## src/rtl/target_rst_ctrl_pkg.sv

```systemverilog
// Shared types and constants for the target reset controller:
// FSM state encoding, default host command bytes, ack codes and width helpers.
package target_rst_ctrl_pkg;

  typedef enum logic [2:0] {
    ST_IDLE     = 3'd0,
    ST_SEL_WAIT = 3'd1,
    ST_PULSE    = 3'd2,
    ST_HOLDOFF  = 3'd3,
    ST_ACK      = 3'd4
  } state_t;

  localparam logic [7:0] CMD_RST_DEF = 8'h41;
  localparam logic [7:0] CMD_SEL_DEF = 8'h53;
  localparam logic [7:0] CMD_ALL_DEF = 8'h52;
  localparam logic [7:0] ACK_OK      = 8'h06;
  localparam logic [7:0] ACK_ALL     = 8'h15;

  function automatic int unsigned sel_width(input int unsigned n);
    return (n > 1) ? $clog2(n) : 1;
  endfunction

  // Wide enough to hold the larger of the two loaded durations.
  function automatic int unsigned cnt_width(input int unsigned p, input int unsigned h);
    int unsigned m;
    m = (p > h) ? p : h;
    return (m + 1 > 1) ? $clog2(m + 1) : 1;
  endfunction

endpackage

```

## src/rtl/target_rst_ctrl_timer.sv

```systemverilog
// pulse_timer: loadable down-counter shared by the PULSE and HOLDOFF phases.
// Counts down to 1 and parks there; done is high while the count is 1.
module pulse_timer #(
  parameter int unsigned W = 5
) (
  input  logic         clk,
  input  logic         rst_n,
  input  logic         i_load,
  input  logic [W-1:0] i_load_val,
  input  logic         i_count,
  output logic         o_done
);

  logic [W-1:0] r_cnt;

  always_ff @(posedge clk) begin
    if (!rst_n) begin
      r_cnt <= '0;
    end else if (i_load) begin
      r_cnt <= i_load_val;
    end else if (i_count && (r_cnt > W'(1))) begin
      r_cnt <= r_cnt - W'(1);
    end
  end

  assign o_done = (r_cnt == W'(1));

endmodule

```

## src/rtl/target_rst_ctrl.sv

```systemverilog
// Host-commanded reset pulser and UART passthrough for N_CH target boards.
// Optional acknowledge handshake enabled by defining TARGET_RST_CTRL_ACK_EN.
module target_rst_ctrl
  import target_rst_ctrl_pkg::*;
#(
  parameter int unsigned N_CH           = 4,
  parameter int unsigned PULSE_CYCLES   = 16,
  parameter int unsigned HOLDOFF_CYCLES = 1024,
  parameter logic [7:0]  CMD_RST        = CMD_RST_DEF,
  parameter logic [7:0]  CMD_SEL        = CMD_SEL_DEF,
  parameter logic [7:0]  CMD_ALL        = CMD_ALL_DEF,
  localparam int unsigned SEL_W         = sel_width(N_CH)
) (
  input  logic             clk,
  input  logic             rst_n,
  input  logic [7:0]       rx_data,
  input  logic             rx_valid,
  input  logic             host_rx,
  output logic             host_tx,
  output logic [N_CH-1:0]  target_tx,
  input  logic [N_CH-1:0]  target_rx,
  output logic [N_CH-1:0]  target_rst,
  output logic [SEL_W-1:0] sel,
  output logic             busy,
  output logic             sel_err,
  output logic [7:0]       ack_data,
  output logic             ack_valid,
  input  logic             ack_ready
);

  localparam int unsigned CNT_W = cnt_width(PULSE_CYCLES, HOLDOFF_CYCLES);

`ifdef TARGET_RST_CTRL_ACK_EN
  localparam state_t ST_AFTER_PULSE = ST_ACK;
`else
  localparam state_t ST_AFTER_PULSE = ST_IDLE;
`endif

  state_t           r_state, w_state_next;
  logic [N_CH-1:0]  r_mask, w_mask_next;
  logic [N_CH-1:0]  r_target_rst;
  logic [N_CH-1:0]  w_sel_onehot;
  logic [SEL_W-1:0] r_sel, w_sel_next;
  logic             r_sel_err, w_sel_err_next;
  logic             r_ack_all, w_ack_all_next;
  logic             w_load, w_count, w_done;
  logic [CNT_W-1:0] w_load_val;

  genvar gi;
  generate
    for (gi = 0; gi < N_CH; gi++) begin : g_onehot
      assign w_sel_onehot[gi] = (r_sel == SEL_W'(gi));
    end
  endgenerate

  pulse_timer #(.W(CNT_W)) u_timer (
    .clk        (clk),
    .rst_n      (rst_n),
    .i_load     (w_load),
    .i_load_val (w_load_val),
    .i_count    (w_count),
    .o_done     (w_done)
  );

  always_comb begin
    w_state_next   = r_state;
    w_mask_next    = r_mask;
    w_sel_next     = r_sel;
    w_sel_err_next = 1'b0;
    w_ack_all_next = r_ack_all;
    w_load         = 1'b0;
    w_load_val     = CNT_W'(PULSE_CYCLES);
    w_count        = 1'b0;
    case (r_state)
      ST_IDLE: begin
        if (rx_valid) begin
          if (rx_data == CMD_SEL) begin
            w_state_next = ST_SEL_WAIT;
          end else if (rx_data == CMD_RST) begin
            w_state_next   = ST_PULSE;
            w_mask_next    = w_sel_onehot;
            w_ack_all_next = 1'b0;
            w_load         = 1'b1;
          end else if (rx_data == CMD_ALL) begin
            w_state_next   = ST_PULSE;
            w_mask_next    = '1;
            w_ack_all_next = 1'b1;
            w_load         = 1'b1;
          end
        end
      end
      ST_SEL_WAIT: begin
        if (rx_valid) begin
          w_state_next = ST_IDLE;
          if (32'(rx_data) < N_CH) begin
            w_sel_next = rx_data[SEL_W-1:0];
          end else begin
            w_sel_err_next = 1'b1;
          end
        end
      end
      ST_PULSE: begin
        w_count = 1'b1;
        if (w_done) begin
          w_mask_next = '0;
          if (HOLDOFF_CYCLES > 0) begin
            w_state_next = ST_HOLDOFF;
            w_load       = 1'b1;
            w_load_val   = CNT_W'(HOLDOFF_CYCLES);
          end else begin
            w_state_next = ST_AFTER_PULSE;
          end
        end
      end
      ST_HOLDOFF: begin
        w_count = 1'b1;
        if (w_done) begin
          w_state_next = ST_AFTER_PULSE;
        end
      end
`ifdef TARGET_RST_CTRL_ACK_EN
      ST_ACK: begin
        if (ack_ready) begin
          w_state_next = ST_IDLE;
        end
      end
`endif
      default: w_state_next = ST_IDLE;
    endcase
  end

  // Reset outputs are registered from the next state so they switch on the accepting edge.
  always_ff @(posedge clk) begin
    if (!rst_n) begin
      r_state      <= ST_IDLE;
      r_mask       <= '0;
      r_sel        <= '0;
      r_sel_err    <= 1'b0;
      r_ack_all    <= 1'b0;
      r_target_rst <= '1;
    end else begin
      r_state      <= w_state_next;
      r_mask       <= w_mask_next;
      r_sel        <= w_sel_next;
      r_sel_err    <= w_sel_err_next;
      r_ack_all    <= w_ack_all_next;
      r_target_rst <= (w_state_next == ST_PULSE) ? ~w_mask_next : '1;
    end
  end

  always_comb begin
    target_tx        = '1;
    target_tx[r_sel] = host_rx;
    host_tx          = target_rx[r_sel];
  end

  assign target_rst = r_target_rst;
  assign sel        = r_sel;
  assign sel_err    = r_sel_err;
  assign busy       = (r_state == ST_PULSE) || (r_state == ST_HOLDOFF);

`ifdef TARGET_RST_CTRL_ACK_EN
  assign ack_valid = (r_state == ST_ACK);
  assign ack_data  = r_ack_all ? ACK_ALL : ACK_OK;
`else
  logic w_unused_ack;
  assign w_unused_ack = ack_ready | r_ack_all;
  assign ack_valid    = 1'b0;
  assign ack_data     = 8'h00;
`endif

endmodule

```

## config.mk

```make
export PLATFORM = ihp-sg13g2
export DESIGN_NAME = target_rst_ctrl
export DESIGN_NICKNAME = d
export VERILOG_FILES = /design/src/rtl/target_rst_ctrl_pkg.sv /design/src/rtl/target_rst_ctrl_timer.sv /design/src/rtl/target_rst_ctrl.sv
export SDC_FILE = /design/constraint.sdc
export NUM_CORES = 1
export LEC_CHECK = 0
export BUFFER_PORTS_ARGS = -buffer_cell sg13g2_buf_2
export CAP_MARGIN = 0
export CORE_UTILIZATION = 55
export CTS_BUF_LIST = sg13g2_buf_8
export CTS_CLUSTER_DIAMETER = 50
export DETAILED_ROUTE_END_ITERATION = 8
export GPL_TIMING_DRIVEN = 0
export PLACE_DENSITY = 0.83
export REMOVE_ABC_BUFFERS = 1
export SLEW_MARGIN = 20
export SYNTH_ARGS = -nofsm -noshare
export SYNTH_HDL_FRONTEND = slang
export SYNTH_SLANG_ARGS = --single-unit
```

## constraint.sdc

```tcl
create_clock -name clk -period 2.1 [get_ports clk]
set_input_delay 0 -clock clk [delete_from_list [all_inputs] [get_ports clk]]
set_output_delay 0 -clock clk [all_outputs]
set_load 0.1 [all_outputs]
```

## ihp-sg13g2_excerpts/config.mk

```make
# Excerpt of ihp-sg13g2/config.mk
# The design's config.mk overrides what is set with ?=.
export DONT_USE_CELLS += \
sg13g2_lgcp_1 \
sg13g2_sighold \
sg13g2_slgcp_1 \
sg13g2_dfrbp_2
export CORE_MARGIN ?= 17.5
export PLACE_DENSITY ?= 0.65
export MIN_ROUTING_LAYER    ?= Metal2
export MAX_ROUTING_LAYER    ?= Metal5
```

## ihp-sg13g2_excerpts/tech.lef

```lef
# Excerpt of ihp-sg13g2/lef/sg13g2_tech.lef
LAYER Metal1
  TYPE ROUTING ;
  DIRECTION HORIZONTAL ;
  PITCH 0.42 ;
  WIDTH 0.16 ;
END Metal1
LAYER Metal2
  TYPE ROUTING ;
  DIRECTION VERTICAL ;
  PITCH 0.48 ;
  WIDTH 0.20 ;
END Metal2
LAYER Metal3
  TYPE ROUTING ;
  DIRECTION HORIZONTAL ;
  PITCH 0.42 ;
  WIDTH 0.20 ;
END Metal3
LAYER Metal4
  TYPE ROUTING ;
  DIRECTION VERTICAL ;
  PITCH 0.48 ;
  WIDTH 0.20 ;
END Metal4
LAYER Metal5
  TYPE ROUTING ;
  DIRECTION HORIZONTAL ;
  PITCH 0.42 ;
  WIDTH 0.20 ;
END Metal5
# Excerpt of ihp-sg13g2/lef/sg13g2_stdcell.lef
SITE CoreSite
  CLASS CORE ;
  SIZE 0.48 BY 3.78 ;
END CoreSite
```

## ihp-sg13g2_excerpts/setRC.tcl

```tcl
# Excerpt of ihp-sg13g2/setRC.tcl
# kohm/um and pF/um, for estimates until the routed wires are extracted.
set_layer_rc -layer Metal2 -resistance 2.53519E-03 -capacitance 1.69121E-04
set_layer_rc -layer Metal3 -resistance 1.54329E-03 -capacitance 1.82832E-04
set_layer_rc -layer Metal4 -resistance 6.31424E-04 -capacitance 1.66454E-04
set_layer_rc -layer Metal5 -resistance 6.84051E-04 -capacitance 8.57431E-05
set_wire_rc -signal -resistance 2.07259E-03 -capacitance 1.73072E-04
set_wire_rc -clock -resistance 2.48603E-03 -capacitance 1.44812E-04
```

## ihp-sg13g2_excerpts/cells.lib

```liberty
/* Excerpt of the cell library that the flow read, with its values unchanged. It holds, for a
   selection of cell families, the type with the most total area after synthesis of the first run.
   Some cells of the worst setup path after layout of the first run are included. Some of that
   path's arcs have their delay table, in full. Everything else is left out. */
/* ihp-sg13g2/lib/sg13g2_stdcell_typ_1p20V_25C.lib */
library (sg13g2_stdcell_typ_1p20V_25C) {
  delay_model : table_lookup;
  capacitive_load_unit (1,pf);
  leakage_power_unit : "1pW";
  time_unit : "1ns";
  voltage_unit : "1V";
  input_threshold_pct_fall : 50;
  input_threshold_pct_rise : 50;
  nom_temperature : 25;
  nom_voltage : 1.2;
  output_threshold_pct_fall : 50;
  output_threshold_pct_rise : 50;
  slew_lower_threshold_pct_fall : 20;
  slew_lower_threshold_pct_rise : 20;
  slew_upper_threshold_pct_fall : 80;
  slew_upper_threshold_pct_rise : 80;
  operating_conditions (sg13g2_stdcell_typ_1p20V_25C) {
    process : 1;
    temperature : 25;
    voltage : 1.2;
  }
  lu_table_template (TIMING_DELAY_7x7ds1) {
    variable_1 : input_net_transition;
    variable_2 : total_output_net_capacitance;
  }
  cell (sg13g2_a21oi_1) {
    area : 9.072;
    cell_leakage_power : 114.477;
    pin (Y) {
      direction : "output";
      function : "!((A1*A2)+B1)";
    }
    pin (A1) {
      direction : "input";
      capacitance : 0.00301392;
    }
    pin (A2) {
      direction : "input";
      capacitance : 0.00304949;
    }
    pin (B1) {
      direction : "input";
      capacitance : 0.00287829;
    }
  }
  cell (sg13g2_and3_1) {
    area : 12.7008;
    pin (X) {
      direction : "output";
      function : "(A*B*C)";
      timing () {
        related_pin : "C";
        timing_sense : positive_unate;
        timing_type : combinational;
        cell_rise (TIMING_DELAY_7x7ds1) {
          index_1 ("0.0186, 0.0966, 0.174, 0.3294, 0.6408, 1.263, 2.5074");
          index_2 ("0.001, 0.0234, 0.039, 0.0648, 0.108, 0.18, 0.3");
          values ( \
            "0.102966, 0.178324, 0.22243, 0.294124, 0.413739, 0.612853, 0.944214", \
            "0.132, 0.208011, 0.252019, 0.323793, 0.443281, 0.642261, 0.973695", \
            "0.152779, 0.230248, 0.274508, 0.346346, 0.466001, 0.665074, 0.997022", \
            "0.18448, 0.264937, 0.309197, 0.381143, 0.500783, 0.699853, 1.03113", \
            "0.230182, 0.31692, 0.361601, 0.433694, 0.553215, 0.752401, 1.08406", \
            "0.288852, 0.39, 0.4359, 0.508476, 0.62829, 0.827051, 1.15799", \
            "0.366046, 0.489932, 0.541633, 0.617824, 0.73948, 0.938305, 1.27002" \
          );
        }
      }
    }
    pin (A) {
      direction : "input";
      capacitance : 0.00253572;
    }
    pin (B) {
      direction : "input";
      capacitance : 0.00251441;
    }
    pin (C) {
      direction : "input";
      capacitance : 0.00252248;
    }
  }
  cell (sg13g2_dfrbpq_1) {
    area : 48.9888;
    cell_leakage_power : 510.516;
    pin (Q) {
      direction : "output";
      function : "IQ";
    }
    pin (CLK) {
      direction : "input";
      capacitance : 0.00276968;
    }
    pin (D) {
      direction : "input";
      capacitance : 0.00141962;
    }
    pin (RESET_B) {
      direction : "input";
      capacitance : 0.00508666;
    }
    ff (IQ,IQN) {
      clear : "RESET_B'";
      clocked_on : "CLK";
      next_state : "D";
    }
  }
  cell (sg13g2_nand2_1) {
    area : 7.2576;
    cell_leakage_power : 81.2456;
    pin (Y) {
      direction : "output";
      function : "!(A*B)";
    }
    pin (A) {
      direction : "input";
      capacitance : 0.00288593;
    }
    pin (B) {
      direction : "input";
      capacitance : 0.00297812;
    }
  }
  cell (sg13g2_nor4_2) {
    area : 21.7728;
    pin (Y) {
      direction : "output";
      function : "!(A+B+C+D)";
      timing () {
        related_pin : "C";
        timing_sense : negative_unate;
        timing_type : combinational;
        cell_rise (TIMING_DELAY_7x7ds1) {
          index_1 ("0.0186, 0.0966, 0.174, 0.3294, 0.6408, 1.263, 2.5074");
          index_2 ("0.001, 0.0468, 0.078, 0.1296, 0.216, 0.36, 0.6");
          values ( \
            "0.0914896, 0.366506, 0.550948, 0.855455, 1.36546, 2.2153, 3.6316", \
            "0.115165, 0.392629, 0.577629, 0.883228, 1.39341, 2.24354, 3.6603", \
            "0.13108, 0.416917, 0.602156, 0.908036, 1.41844, 2.26848, 3.6865", \
            "0.153907, 0.466131, 0.653109, 0.959166, 1.47017, 2.32141, 3.73868", \
            "0.184139, 0.555214, 0.753106, 1.06475, 1.57717, 2.42881, 3.84633", \
            "0.230443, 0.693614, 0.92144, 1.25852, 1.78741, 2.64101, 4.05772", \
            "0.308915, 0.898428, 1.17894, 1.57503, 2.16212, 3.05847, 4.48963" \
          );
        }
      }
    }
    pin (A) {
      direction : "input";
      capacitance : 0.00575888;
    }
    pin (B) {
      direction : "input";
      capacitance : 0.00571716;
    }
    pin (C) {
      direction : "input";
      capacitance : 0.00567206;
    }
    pin (D) {
      direction : "input";
      capacitance : 0.00553397;
    }
  }
}
```

## After elaboration in Yosys (flattened, before gate mapping)

Index checks and enable logic that the tools add are counted.

| storage, ports and cells | value |
|---|---|
| register bits after elaboration | 25 |
| bits of input ports | 17 |
| output and inout bits | 22 |
| logic and storage cells | 65 |

| operators by class | value |
|---|---|
| add/sub/neg operators | 1 |
| $lt $le $gt $ge | 4 |
| eq/ne operators | 11 |
| multiplexer cells | 30 |
| bitwise gates (word level) | 3 |
| reduce and logical (&&, ||, !) cells | 10 |

Operator list:

| cell | number |
|---|---|
| $mux 11 | 4 |
| $eq 8x7->1 const B | 3 |
| $mux 3 | 7 |
| $mux 4 | 5 |
| $pmux 3 s4 | 1 |
| $eq 11x1->1 const B | 1 |
| $gt 11x1->1 const B | 1 |
| $sub 11x1->11 const B | 1 |
| $eq 3x2->1 const B | 3 |
| $mux 1 | 9 |
| $lt 8x3->1 const B | 1 |
| $not 4->4 | 2 |
| $pmux 4 s2 | 1 |
| $reduce_and 3->1 | 2 |
| $eq 2x2->1 const B | 2 |
| $or 4x4->4 | 1 |
| $eq 3x1->1 const B | 1 |
| $logic_not 3->1 | 1 |
| $lt 2x3->1 const B | 1 |
| $bmux 1 s2 | 1 |
| $demux 1 s2 | 1 |
| $eq 2x1->1 const B | 1 |
| $ge 2x1->1 const B | 1 |
| $logic_and 1x1->1 | 2 |
| other kinds (6) | 6 |

## Longest topological paths before layout

Gate-level depths: netlist of the first run.

| logic depth | value |
|---|---|
| depth after elaboration | 8 |
| depth in mapped cells | 6 |
| mapped depth without buffers | 5 |

## By module

Synthesis of the first run repeated with hierarchy kept, for this count alone.

| second synthesis, totals | value |
|---|---|
| cell total of the unflattened synthesis | 198 |
| area, all modules | 2871.8 µm² |

Modules (own cells, without submodules):

| module | instances | cells each | area each (µm²) |
|---|---|---|---|
| target_rst_ctrl | 1 | 110 | 1580.0 |
| pulse_timer | 1 | 88 | 1291.8 |

## Least setup slack after synthesis of the first run

Ideal clock, no wire load.

| timing path | value |
|---|---|
| kind | register to output |
| start point | register r_sel[1], in the netlist sel[1] |
| end point | output port target_tx[2] |
| data arrival time | 1.194 ns |
| data required time | 2.100 ns |
| slack | 0.906 ns |
| stages on the path, launching flop included | 2 |
| path buffers | 0 |
| path through | dfrbpq_1 nand2_1 |

| between the ends | value |
|---|---|
| longest elaborated chain between the ends | 6 |

Ends and longest elaborated chain:

| item | line | RTL |
|---|---|---|
| from (decl) | target_rst_ctrl.sv:43 | `logic [SEL_W-1:0] r_sel, w_sel_next;` |
| from (signal assigned) | target_rst_ctrl.sv:144 | `r_sel <= w_sel_next;` |
| $lt 2x3->1 (implied by the code) / $ge 2x1->1 (equally long branches) | target_rst_ctrl.sv:153 | `target_tx[r_sel] = host_rx;` |
| $logic_and 1x1->1 (implied by the code) | target_rst_ctrl.sv:153 |  |
| $mux 1 (implied by the code) | target_rst_ctrl.sv:153 |  |
| $demux 1 s2 (*) | target_rst_ctrl.sv:153 |  |
| $not 4->4 (no source line) (*) | -- |  |
| $or 4x4->4 (no source line) (*) | -- |  |
| to (decl) | target_rst_ctrl.sv:20 | `output logic [N_CH-1:0] target_tx,` |

Every way passes the cells marked *; elsewhere a longest branch is shown, timed or not.

## Worst setup path in the final report of the first run

| timing path | value |
|---|---|
| start point | register u_timer.r_cnt[7] |
| end point | register u_timer.r_cnt[6] |

| between the ends | value |
|---|---|
| longest elaborated chain between the ends | 4 |

Ends and longest elaborated chain:

| item | line | RTL |
|---|---|---|
| from (decl) | target_rst_ctrl_timer.sv:14 | `logic [W-1:0] r_cnt;` |
| from (signal assigned) | target_rst_ctrl_timer.sv:20 | `r_cnt <= i_load_val;` |
| from (signal assigned) | target_rst_ctrl_timer.sv:22 | `r_cnt <= r_cnt - W'(1);` |
| parallel branches: the longest is 4 deep, another holds $gt 11x1->1 | -- |  |

Several ways; the timed one is not identified.
A chain may end at the register's enable or synchronous reset.

## Cells and area after synthesis of the first run, for the excerpt's cell types

Instances and area:

| cell type | number | area (µm²) |
|---|---|---|
| dfrbpq_1 | 24 | 1175.7 |
| nand2_1 | 19 | 137.9 |
| a21oi_1 | 11 | 99.8 |
| nor4_2 | 2 | 43.5 |
| and3_1 | 1 | 12.7 |
| other types (29) | 97 | 987.0 |
| total | 154 | 2456.7 |

## Cell delays on the worst setup path of the routed design of the first run

Loads are pin plus wire capacitance. Wire resistance can move a delay away from a plain table lookup.

| start of the path | value |
|---|---|
| kind | register to register |
| launch clock arrival | 0.1387 ns |

Arcs:

| cell type | arc | edge in and out | input wire delay (ns) | slew at the input (ns) | output load (pF) | arc delay (ns) |
|---|---|---|---|---|---|---|
| dfrbpq_1 | CLK -> Q | rise -> fall | 0.0000 | 0.0266 | 0.0271 | 0.2208 |
| nor4_2 | C -> Y | fall -> rise | 0.0006 | 0.0887 | 0.0293 | 0.2840 |
| and3_1 | C -> X | rise -> rise | 0.0004 | 0.2958 | 0.0123 | 0.2178 |
| nand3_1 | B -> Y | rise -> fall | 0.0001 | 0.0703 | 0.0132 | 0.1470 |
| nand3_1 | C -> Y | fall -> rise | 0.0001 | 0.1422 | 0.0607 | 0.2684 |
| nor2_2 | A -> Y | rise -> fall | 0.0010 | 0.2653 | 0.0043 | 0.0844 |

| at the end point | value |
|---|---|
| data arrival time | 1.3633 ns |
| data required time | 2.1146 ns |
| slack | 0.7513 ns |

==> metrics list, run 1 <==
- Number of cells produced by synthesis: approximately 150
* Total length of routed wires: 4490 µm
- The final max-slew violation count is 0.
- Max Cap Viol: 0
- Sum of internal, switching and leakage power: 0.000959 W
* CTS Root Cell: buf_8
* Total power density per cell area: 324 nW/µm²
- Sequential element share of the synthesized area: 47.9%
* Simple-Gate Fraction of Synth Area: 31.4%
- Post-detailed-placement half-perimeter wirelength: 3690 µm
- CTS saw 24 sinks.
- DRC errors left: 0
* Clock skew: roughly 0.0031 ns
* Setup repair after global routing missed its margin: no
* Clk pwr share: a little under 30%
- Once detail routing completed, the nets flagged for antenna violations numbered 0.
* Fraction of layout cells with a size suffix above 1: 22.1%
- The routed layout has 1,158 vias.
- Counting the buffers created by CTS gives 5.
- Counting along the longest clock path gives a buffer depth of 2.
* First-pass GRT wire length: 7420 µm
* Area added between synthesis and finish: 20.7%
* Metal4 routed wirelength: approximately 97 µm
- Synth Area per Inst: 16.0 µm²
- Normalized max-slew margin: between 70% and 80%
- For this design the total switching power over the nets is 0.000164 W.
* Highest layer used for signal routing: Metal4
- Maximum number of pins on one net before global-route repair: 9
* Setup TNS: 0 ns
* Post-route cell area: 2960 µm²
- In this run the tool buffered the top-level ports with 28 buffer cells.
- Count of pins on the block boundary: 39
- The number of antenna violations at the first check in global routing is 0.
- Number of buffers added for setup after CTS: 0
- The analysis attributes to cell leakage a power of 92.0 nW.
- Buf/Inv on CP: 0
- Top fanout value on the critical path: 8
- GRT overflow: 0
- Clock-pin slew was measured on the worst setup and hold paths at 0.03 ns.
- The signal on the critical path passes through nor4_2 > and3_1 > nand3_1 > nand3_1 > nor2_2.
- After detailed routing, the number of vias per cell comes to roughly 5.6.
- Final RePlAce weighted congestion: 0.464
* Drt pass-1 iters: 4
* Capturing element type of the critical path: flip-flop
- For this run, the post-layout net count is 227.
- Counting stages on the worst path, the most repeated cell is nand3_1.
* Die boundary height: around 100 µm
- Critical path launch point type: flip-flop
- The floorplan step defined a core boundary enclosing between 4000 and 5000 µm².
* Cell family with most CP delay: simple AND/OR/NAND/NOR gates
- Shortest period the worst path allows: roughly 1.3 ns
- The slowest stage of the critical path belongs to the cell nor4_2.
- For this configuration, the core starts out at a cell density of 57.7%.
- Resized Gates After CTS: 0
- For this run, the total global-route usage over all layers was measured as under 10%.
- The max-fanout violation count came to 0.
* Post-placement cell area: approximately 2800 µm²
- Buffers inserted to repair hold after CTS numbered 0.
* Final Hold Fails: 0
* Parity-gate share of the synthesized area counting xor and xnor cells: 1.77%
- Final period util: around 64%
- Required arrival time at the worst endpoint: 2.11 ns
* Combinational cell fraction of total power: 7.3%
- Prevailing post-synth register cell: dfrbpq_1
* Antenna cell count: 0
- From left edge to right edge, the die measures 102 µm.
- The flow inserted 0 tap cells.
* Total Die Area: 10,400 µm²
- Sequential cell fraction of total power: 63.4%
* Class of the tightest hold or removal check: input port to flip-flop
- Based on the critical path, the design can be clocked at up to around 740 MHz.
- The cell area that synthesis handed to floorplanning was 2460 µm².
- Run status: complete, no violations
- Counting the fill cells in the layout gives roughly 220.
- Yosys cell types: 34
- Flip-flop and latch count after synthesis: 24
* Fraction of synthesized area in multiplexers: 2.29%
- Internal power consumption: 0.000796 W
* Worst Tran Pin Value: 0.504 ns
* Longest individual stage delay on the worst path: 0.28 ns
- At the worst endpoint, the arrival time is around 1.4 ns.
- Total of warnings raised by yosys: 1
- TritonCTS built the clock tree.
* Critical setup path kind: flip-flop to flip-flop
- By area, the combinational part of the netlist is dominated by simple AND/OR/NAND/NOR gates.
- Setup violations remaining at the end of the flow were counted as 0.
- Row generation in the floorplan step produced 17 rows.
* Clock latency reported for the late side of the worst-skew pair: 0.14 ns
- The synthesized netlist devotes 11.5% of its cell area to compound gates.
- Number of standard cells in the layout, taps in and fillers out: 208
- Counting tap cells, the placed design contains a total of around 200 instances.
- For this block, the initial DRC count from the detailed router was 113.
- Wire length on Metal3: 1560 µm
- After detailed routing, the average wire length per cell comes to 21.6 µm.
- Switching Fraction: 17.1%
- IR analysis of the VDD net gives a maximum drop of approximately 4300 µV.
* Routed length on Metal2: 2830 µm
- The clock tree synthesis step divided the H-tree into 2 levels.
- For this run, the share of the core covered by cells in the final layout is between 60% and 70%.
* Via count of the first global-routing pass: ~1,200
-- layout make-up --
cell class | count | area [µm²] | share of cell area, %
repair buffers | 29 | 261 | 8.81
flip-flops and latches | 24 | 1180 | 39.7
tie cells | 33 | 240 | 8.08
clock buffers | 5 | 118 | 3.98
inverters | 3 | 16.3 | 0.551
multi-input cells | 114 | 1150 | 38.9
-- path summary, 6_finish.rpt --
check / slack, ns / startpoint / depth (start not counted) / end
worst max-delay path: 0.75 / u_timer.r_cnt[7] / 5 / u_timer.r_cnt[6]
worst min-delay path: 0.05 / rx_data[0] / 3 / sel[0]
worst max register to register: 0.75 / u_timer.r_cnt[7] / 5 / u_timer.r_cnt[6]
worst min register to register: 0.33 / u_timer.r_cnt[10] / 2 / u_timer.r_cnt[10]
-- per-stage QoR --
step / hold WS, ns / setup slack [ns]
final: 0.0546 / 0.751
after global routing: 0.0543 / 0.641
after CTS: 0.0480 / 0.756
after detailed placement: 0.201 / 0.771
after global placement: 0.191 / 0.805
after floorplan: 0.0865 / 0.690
-- logic make-up after synthesis --
logic type	after synthesis
AND/OR/NAND/NOR	81
AO/OA/AOI/OAI	28
flip-flops	24
buffers and inverters	14
XOR/XNOR	3
multiplexers	2
other	2
-- state kept, by name (all words and copies together) (netlist names) --
register and cells:
sel_err 1, sel 2, r_state 2, r_mask 4, u_timer.r_cnt 11, target_rst 4
-- routing by layer --
metal	global-route usage, %	vias up
Metal2	19.5	500
Metal5	0	-
Metal1	-	629
Metal4	0.0470	0
Metal3	7.88	29
-- cell usage in the layout (no fill, tap or decap), types with 8 or more instances in the layout --
cell type / instances
o21ai_1: 11
tiehi: 24
nor2_1: 8
tielo: 9
dfrbpq_1: 24
nand2_1: 19
and2_1: 8
buf_2: 28
nand3_1: 10
a21oi_1: 11
-- cell usage after synthesis, types with 3 or more instances --
| cell type | number | area share (%) |
|---|---|---|
| dfrbpq_1 | 24 | 48 |
| nand2_1 | 19 | 5.6 |
| a21oi_1 | 11 | 4.1 |
| o21ai_1 | 11 | 4.1 |
| buf_1 | 10 | 3.0 |
| nand3_1 | 10 | 3.7 |
| and2_1 | 8 | 3.0 |
| nor2_1 | 8 | 2.4 |
| nand2b_1 | 5 | 1.8 |
| nor2_2 | 5 | 2.2 |
| nor2b_1 | 5 | 1.8 |
| nor3_1 | 4 | 1.5 |
| a21oi_2 | 3 | 1.8 |
| inv_1 | 3 | 0.66 |
| nand4_1 | 3 | 1.3 |
-- power by group through the flow --
stage	registers, W	logic, W	clock network (W)
2_1_floorplan	0.000614	0.0000514	0
3_3_place_gp	0.000614	0.0000668	0
3_5_place_dp	0.000614	0.0000672	0
4_1_cts	0.000609	0.0000673	0.000286
5_1_grt	0.000608	0.0000737	0.000304
6_report	0.000609	0.0000697	0.000281
-- worst min-delay path, cell delays in order --
cell	delay, ns
buf_2	0.07
nand2_1	0.04
a21oi_1	0.05
Power figures use the tool's default switching activity.
==> run 2: changes to the inputs <==
--- a/config.mk
+++ b/config.mk
@@ -7,12 +7,12 @@
 export LEC_CHECK = 0
 export BUFFER_PORTS_ARGS = -buffer_cell sg13g2_buf_2
 export CAP_MARGIN = 0
-export CORE_UTILIZATION = 55
+export CORE_UTILIZATION = 54
 export CTS_BUF_LIST = sg13g2_buf_8
 export CTS_CLUSTER_DIAMETER = 50
 export DETAILED_ROUTE_END_ITERATION = 8
 export GPL_TIMING_DRIVEN = 0
-export PLACE_DENSITY = 0.83
+export PLACE_DENSITY = 0.82
 export REMOVE_ABC_BUFFERS = 1
 export SLEW_MARGIN = 20
 export SYNTH_ARGS = -nofsm -noshare
==> constraint.sdc (replaced) <==
create_clock -name clk -period 1.4 [get_ports clk]
set_input_delay 0 -clock clk [delete_from_list [all_inputs] [get_ports clk]]
set_output_delay 0 -clock clk [all_outputs]
set_load 0.1 [all_outputs]
==> run 2 against run 1 <==
Register-to-register slack lost 0.56 ns. Sequential share of layout area shrank 0.31 points. Worst hold slack lost 0.0084 ns. Power grew 50%. Critical path depth is the same. Clock skew shrank 0.0014 ns. Fmax grew 12%. First-iteration DRC count shrank 35%. Clock-buffer cell count is the same. Non-clock buffer count grew 1. Setup slack lost 0.56 ns. Die area grew 1.2%. Critical endpoint is now u_timer.r_cnt[10]. Largest cell class unchanged.
==> metrics list, run 2 (synthesis results as in run 1) <==
- Run status: complete, no violations
* Finish-stage setup viols: 0 (unchanged)
- The total of cells resized after clock tree synthesis is 0 (unchanged).
- Via count of the first global-routing pass: 1,186 (+2.1%)
- The final max-slew violation count is 0 (unchanged).
- The die extent in y was 102 µm (+0.60%).
- The Metal4 layer wire length in the routed design was 169 µm (+74%).
- Least setup slack across all paths after layout: 0.196 ns (-0.556 ns)
- The clock transition at the register clock pins on the worst setup and hold paths after CTS came to 0.03 ns (about the same).
* Total power density per cell area: 483 nW/µm² (+49%)
- TritonCTS built the clock tree.
* Class of the tightest hold or removal check: input port to flip-flop
* GRT overflow: 0 (unchanged)
* DRC marker count from the first detailed-route iteration: 74 (-35%)
- Worst Tran Pin Value: 0.351 ns (-0.153 ns)
- The routed wire length is 4440 µm (-1.0%).
- Width of the die: 102 µm (+0.60%)
- The top cell types in the final layout, fill and taps aside, are 28 x buf_2, 24 x dfrbpq_1, 24 x tiehi.
- H-Tree Depth: 2 (unchanged)
- The number of filler instances in the final layout was 204 (-7.7%).
* Wire length on Metal3: 1920 µm (+23%)
- Maximum number of pins on one net before global-route repair: 9 (unchanged)
- The maximum fanout count along the critical path is 6 (-2).
* Pins over their fanout limit: 0 (unchanged)
* Critical path launch point type: flip-flop
- Shortest period the worst path allows: 1.20 ns (-0.144 ns)
* Clk pwr share: 29.1% (-0.2 points)
- Initial Util: 57.3% (-0.42 points)
- The TritonCTS sink count came to 24 (unchanged).
- Reported leakage power: 98.2 nW (+6.7%)
- Antenna cell count: 0 (unchanged)
- The number of design rule violations left after detail routing is 0 (unchanged).
- Required arrival time at the worst endpoint: 1.42 ns (-0.69 ns)
* Routed length on Metal2: 2350 µm (-17%)
- The number of maximum-capacitance violations is 0 (unchanged).
- The number of buffers created by CTS came to 5 (unchanged).
- Post-detailed-route via-to-cell ratio: 5.71 (+2.6%)
* Sequential Area: 1180 µm² (unchanged)
* Standard-cell row count: 17 (unchanged)
- Worst setup timing slack at the placement stage: 0.0529 ns (-0.718 ns)
- The number of antenna violations at the first check in global routing was 0 (unchanged).
* F_max: 830 MHz (+12%)
* Sw Pwr: 0.000245 W (+50%)
- Capturing element type of the critical path: flip-flop
* Number of well-tap cells placed: 0 (unchanged)
- First-pass GRT wire length: 7310 µm (-1.5%)
- Setup repair after global routing left no endpoint under its margin.
- The endpoint arrival time on the critical path came to 1.22 ns (-0.14 ns).
- Area added between synthesis and finish: 21.6%
* Drt pass-1 iters: 4 (unchanged)
* Peak supply drop: 2930 µV (-32%)
- Final period util: 86.0% (+22 points)
- The normalized max-slew margin came to 86.0% (+6.1 points).
- Maximum buffer depth of the clock tree: 2 (unchanged)
- The clock latency on the worst-skew pair is 0.14 ns (about the same).
- Final core area utilization: 69.7% (about the same)
* Overall global routing resource usage: 6.32% (-0.12 points)
- Fraction of layout cells with a size suffix above 1: 22.5% (+0.37 points)
* Final Hold Fails: 0 (unchanged)
* Switching Fraction: 17.0% (-0.041 points)
- Count of pins on the block boundary: 39 (unchanged)
- Critical setup path kind: flip-flop to flip-flop
* Hold WS: 0.0462 ns (-0.00838 ns)
- The worst clock skew came to 0.00174 ns (-0.00140 ns).
- Total Die Area: 10,500 µm² (+1.2%)
- The internal power is 0.00120 W (+50%).
- Register with the most flip-flops: u_timer.r_cnt
- The library cell used most frequently in the layout, excluding fill and tap cells, is buf_2.
- The total via count in the routed design was 1,194 (+3.1%).
- Number of flip-flops under the largest register name: 11 (unchanged)
* Wire length per cell after detailed routing: 21.2 µm (-1.5%)
* Post-route ant nets: 0 (unchanged)
- The area of the multi-input gates was 1150 µm² (unchanged).
- Final RePlAce weighted congestion: 0.583 (+26%)
- Post-detailed-placement half-perimeter wirelength: 3620 µm (-1.9%)
- CTS Root Cell: buf_8
- The core area was 4290 µm² (+0.72%).
- The sequential fraction of design power is 63.3% (about the same).
- The number of nets in the finished design came to 228 (+0.44%).
- The part of the total power dissipated in combinational logic came to 7.5% (+0.2 points).
- Number of input and output port buffers inserted: 28 (unchanged)
[run 2: stage by stage]
step | setup TNS (ns) | cells | cell area [µm²] | total power, W
floorplan | -0.0303 | 174 | 2590 | 0.000998
global placement | 0 | 202 | 2840 | 0.00102
detailed placement | 0 | 203 | 2850 | 0.00102
CTS | 0 | 208 | 2960 | 0.00145
global route | 0 | 209 | 2990 | 0.00148
finish | 0 | 209 | 2990 | 0.00144
[run 2: per-layer routing]
layer / part of all wire, % / vias to the layer above / GRT usage [%]
Metal2: 53 / 520 / 16.3
Metal5: 0 / - / 0
Metal4: 3.8 / 0 / 0.419
Metal1: - / 634 / -
Metal3: 43 / 40 / 9.52
[run 2: critical path: stages (launching register included)]
cell      delay, ns
dfrbpq_1       0.21
nor4_2         0.26
nand3_1        0.23
or4_2          0.25
nand3_1        0.05
a21oi_1        0.07
[run 2: layout make-up]
class / count / area share [%]
Clock buffer: 5 / 3.95
Inverter: 3 / 0.546
Multi-Input combinational cell: 114 / 38.6
Sequential cell: 24 / 39.3
Tie cell: 33 / 8.01
Timing Repair Buffer: 30 / 9.53
[run 2: final timing paths]
check | start | to | slack, ns | cells after the start
worst max-delay path | u_timer.r_cnt[1] | u_timer.r_cnt[10] | 0.20 | 5
worst min-delay path | rst_n | r_state[0] | 0.05 | 2
worst max register to register | u_timer.r_cnt[1] | u_timer.r_cnt[10] | 0.20 | 5
worst min register to register | u_timer.r_cnt[10] | u_timer.r_cnt[10] | 0.33 | 2
[run 2: power groups by stage]
stage                     clock (W)  combinational, W  sequential [W]
after floorplan                   0         0.0000771        0.000921
after global placement            0          0.000100        0.000921
after detailed placement          0          0.000102        0.000921
after CTS                  0.000430          0.000102        0.000913
after global routing       0.000456          0.000115        0.000912
final                      0.000420          0.000108        0.000913
[run 2: repair_timing]
item                       4_1_cts  5_1_grt
hold buffers                     0        0
setup endpoints to repair        0        8
setup buffers                    0        1
==> run 3: changes to the inputs <==
--- a/config.mk
+++ b/config.mk
@@ -7,12 +7,11 @@
 export LEC_CHECK = 0
 export BUFFER_PORTS_ARGS = -buffer_cell sg13g2_buf_2
 export CAP_MARGIN = 0
-export CORE_UTILIZATION = 54
+export CORE_UTILIZATION = 40
 export CTS_BUF_LIST = sg13g2_buf_8
 export CTS_CLUSTER_DIAMETER = 50
 export DETAILED_ROUTE_END_ITERATION = 8
 export GPL_TIMING_DRIVEN = 0
-export PLACE_DENSITY = 0.82
 export REMOVE_ABC_BUFFERS = 1
 export SLEW_MARGIN = 20
 export SYNTH_ARGS = -nofsm -noshare
==> run 3 against run 2 <==
Register-to-register slack about the same. Highest routed layer unchanged. Design area up 0.49%. Flip-flop and latch count unchanged. Worst hold slack better by 0.0028 ns.
==> metrics list, run 3 (synthesis results as in run 1) <==
- Run status: complete, no violations
- The area of the multi-input gates is 1150 µm² (unchanged).
* Wire length per cell after detailed routing: 21.4 µm (+0.89%)
* Capturing element type of the critical path: flip-flop
- The number of maximum-capacitance violations came to 0 (unchanged).
- The wire length on Metal2 was 2290 µm (-2.4%).
- Maximum number of pins on one net before global-route repair: 9 (unchanged)
- Area added between synthesis and finish: 22.2%
- Critical setup path kind: flip-flop to flip-flop
* Number of input and output port buffers inserted: 28 (unchanged)
* Final core area utilization: 51.1% (-19 points)
* Longest individual stage delay on the worst path: 0.28 ns (+0.02 ns)
* Reported leakage power: 194 nW (+97%)
* Hold Buf Count CTS: 0 (unchanged)
- Most used cell along the critical path: nand3_1
- The total power per unit cell area was 481 nW/µm² (-0.33%).
* Core area: 5880 µm² (+37%)
- The maximum buffer depth of the clock tree came to 2 (unchanged).
- Counting flops per register, the top entry is u_timer.r_cnt.
* Via count of the first global-routing pass: 1,190 (+0.34%)
* First-pass GRT wire length: 7370 µm (+0.78%)
- The max-fanout violation count is 0 (unchanged).
* Normalized max-slew margin: 86.1% (+0.15 points)
* Critical Path Slowest Stage Cell: nor4_2
* Count of pins on the block boundary: 39 (unchanged)
- Critical path launch point type: flip-flop
- The TritonCTS sink count came to 24 (unchanged).
- Clk pin slew, worst setup/hold paths: 0.03 ns (about the same)
- The library cell used most frequently in the layout, excluding fill and tap cells, is buf_2.
* Post-detailed-placement half-perimeter wirelength: 3650 µm (+0.89%)
- Antenna cell count: 0 (unchanged)
- Highest layer used for signal routing: Metal4
- The number of vias per cell after detailed routing was 5.54 (-3.1%).
* Number of flip-flops under the largest register name: 11 (unchanged)
* Number of well-tap cells placed: 0 (unchanged)
* Clock latency reported for the late side of the worst-skew pair: 0.14 ns (about the same)
- DRC marker count from the first detailed-route iteration: 93 (+26%)
- The share of cells above drive strength 1 is 22.9% (+0.37 points).
- Final Hold Fails: 0 (unchanged)
- The worst clock skew is 0.00204 ns (+0.000298 ns).
* Data arrival, critical path: 1.25 ns (+0.03 ns)
* Critical path startpoint: u_timer.r_cnt[7]
- The maximum achievable frequency was 822 MHz (-1.0%).
- Vias after detailed routing: 1,163 (-2.6%)
* Finish-stage setup viols: 0 (unchanged)
- The worst hold path belongs to the class input port to flip-flop.
* Standard-cell row count: 20 (+3)
- In this run the critical register-to-register path is launched from u_timer.r_cnt[7].
- The number of filler instances in the final layout was 349 (+71%).
- Width of the die: 113 µm (+11%)
- Die boundary height: 113 µm (+11%)
- The level count of the clock H-tree is 2 (unchanged).
* Sequential Area: 1180 µm² (unchanged)
* Slew Viols, Final: 0 (unchanged)
* Setup repair after global routing missed its margin: no
- The Metal4 layer wire length in the routed design is 54 µm (-68%).
- In the layout the commonest cells are 28 x buf_2, 24 x dfrbpq_1, 24 x tiehi.
* Wire length on Metal3: 2150 µm (+12%)
* Post-route ant nets: 0 (unchanged)
- Drt pass-1 iters: 4 (unchanged)
* Sum of internal, switching and leakage power: 0.00144 W (+0.15%)
- Clock tree from TritonCTS: done
* Initial Util: 41.8% (-16 points)
- The transition at the pin with the smallest max-transition slack was 0.348 ns (-0.00377 ns).
- Total Die Area: 12,900 µm² (+22%)
- Total length of routed wires: 4500 µm (+1.4%)
- The critical path goes through nor4_2 > and3_1 > nand3_1 > nand3_1 > buf_8 > nor2_2.
* CTS Root Cell: buf_8
- GRT overflow: 0 (unchanged)
- DRC errors left: 0 (unchanged)
* Peak supply drop: 4200 µV (+43%)
- Overall global routing resource usage: 5.33% (-0.98 points)
- The worst path required time came to 1.43 ns (about the same).
- Net count of the finished layout: 229 (+0.44%)
- Final RePlAce weighted congestion: 0.531 (-9.0%)
- In this run the most critical hold path is launched from rx_data[1].
- Initial antenna violation count: 0 (unchanged)
- The share of the clock period used by the worst path is 86.9% (+0.87 points).
- The minimum clock period was 1.22 ns (+0.0122 ns).
- Total clock buffers created by CTS: 5 (unchanged)
* Top fanout value on the critical path: 8 (+2)
## run 3: worst paths after layout
path	end	slack (ns)	depth (start not counted)
worst min-delay path	sel[1]	0.05	3
worst max-delay path	u_timer.r_cnt[3]	0.18	6
worst max register to register	u_timer.r_cnt[3]	0.18	6
worst min register to register	u_timer.r_cnt[10]	0.32	2
## run 3: stage by stage
step,hold WS [ns],setup TNS [ns],instances,instance area [µm²],worst slack [ns]
2_1_floorplan,0.0865,-0.0303,174,2590,-0.0101
3_3_place_gp,0.198,0,202,2840,0.0833
3_5_place_dp,0.197,0,203,2850,0.0553
4_1_cts,0.0400,0,208,2960,0.0439
5_1_grt,0.0553,0,210,3000,0.0193
6_report,0.0490,0,210,3000,0.183
## run 3: timing repair
action,4_1_cts,5_1_grt
resized for setup,0,0
endpoints found under the setup margin,0,10
setup buffers,0,2
hold endpoints to repair,0,0
## run 3: where the power goes
group,total (W),switching [W],internal (W)
sequential,0.000913,0.000000373,0.000913
clock,0.000422,0.000159,0.000263
combinational,0.000108,0.0000878,0.0000205
## run 3: cell type report
cell class	instances	area share (%)
Inverter	3	0.544
Multi-Input combinational cell	114	38.4
Tie cell	33	7.98
Sequential cell	24	39.2
Timing Repair Buffer	31	9.97
Clock buffer	5	3.93
## run 3: worst max-delay path: cells and delay by family (launching register included)
kind / cells / cell delay (ns)
flops: 1 / 0.21
buf+inv: 1 / 0.11
simple gates: 5 / 0.78
## run 3: routing by layer
layer   vias to the layer above  track usage, %
Metal5                        -               0
Metal4                        0               0
Metal3                       10            8.60
Metal2                      521            13.3
Metal1                      632               -
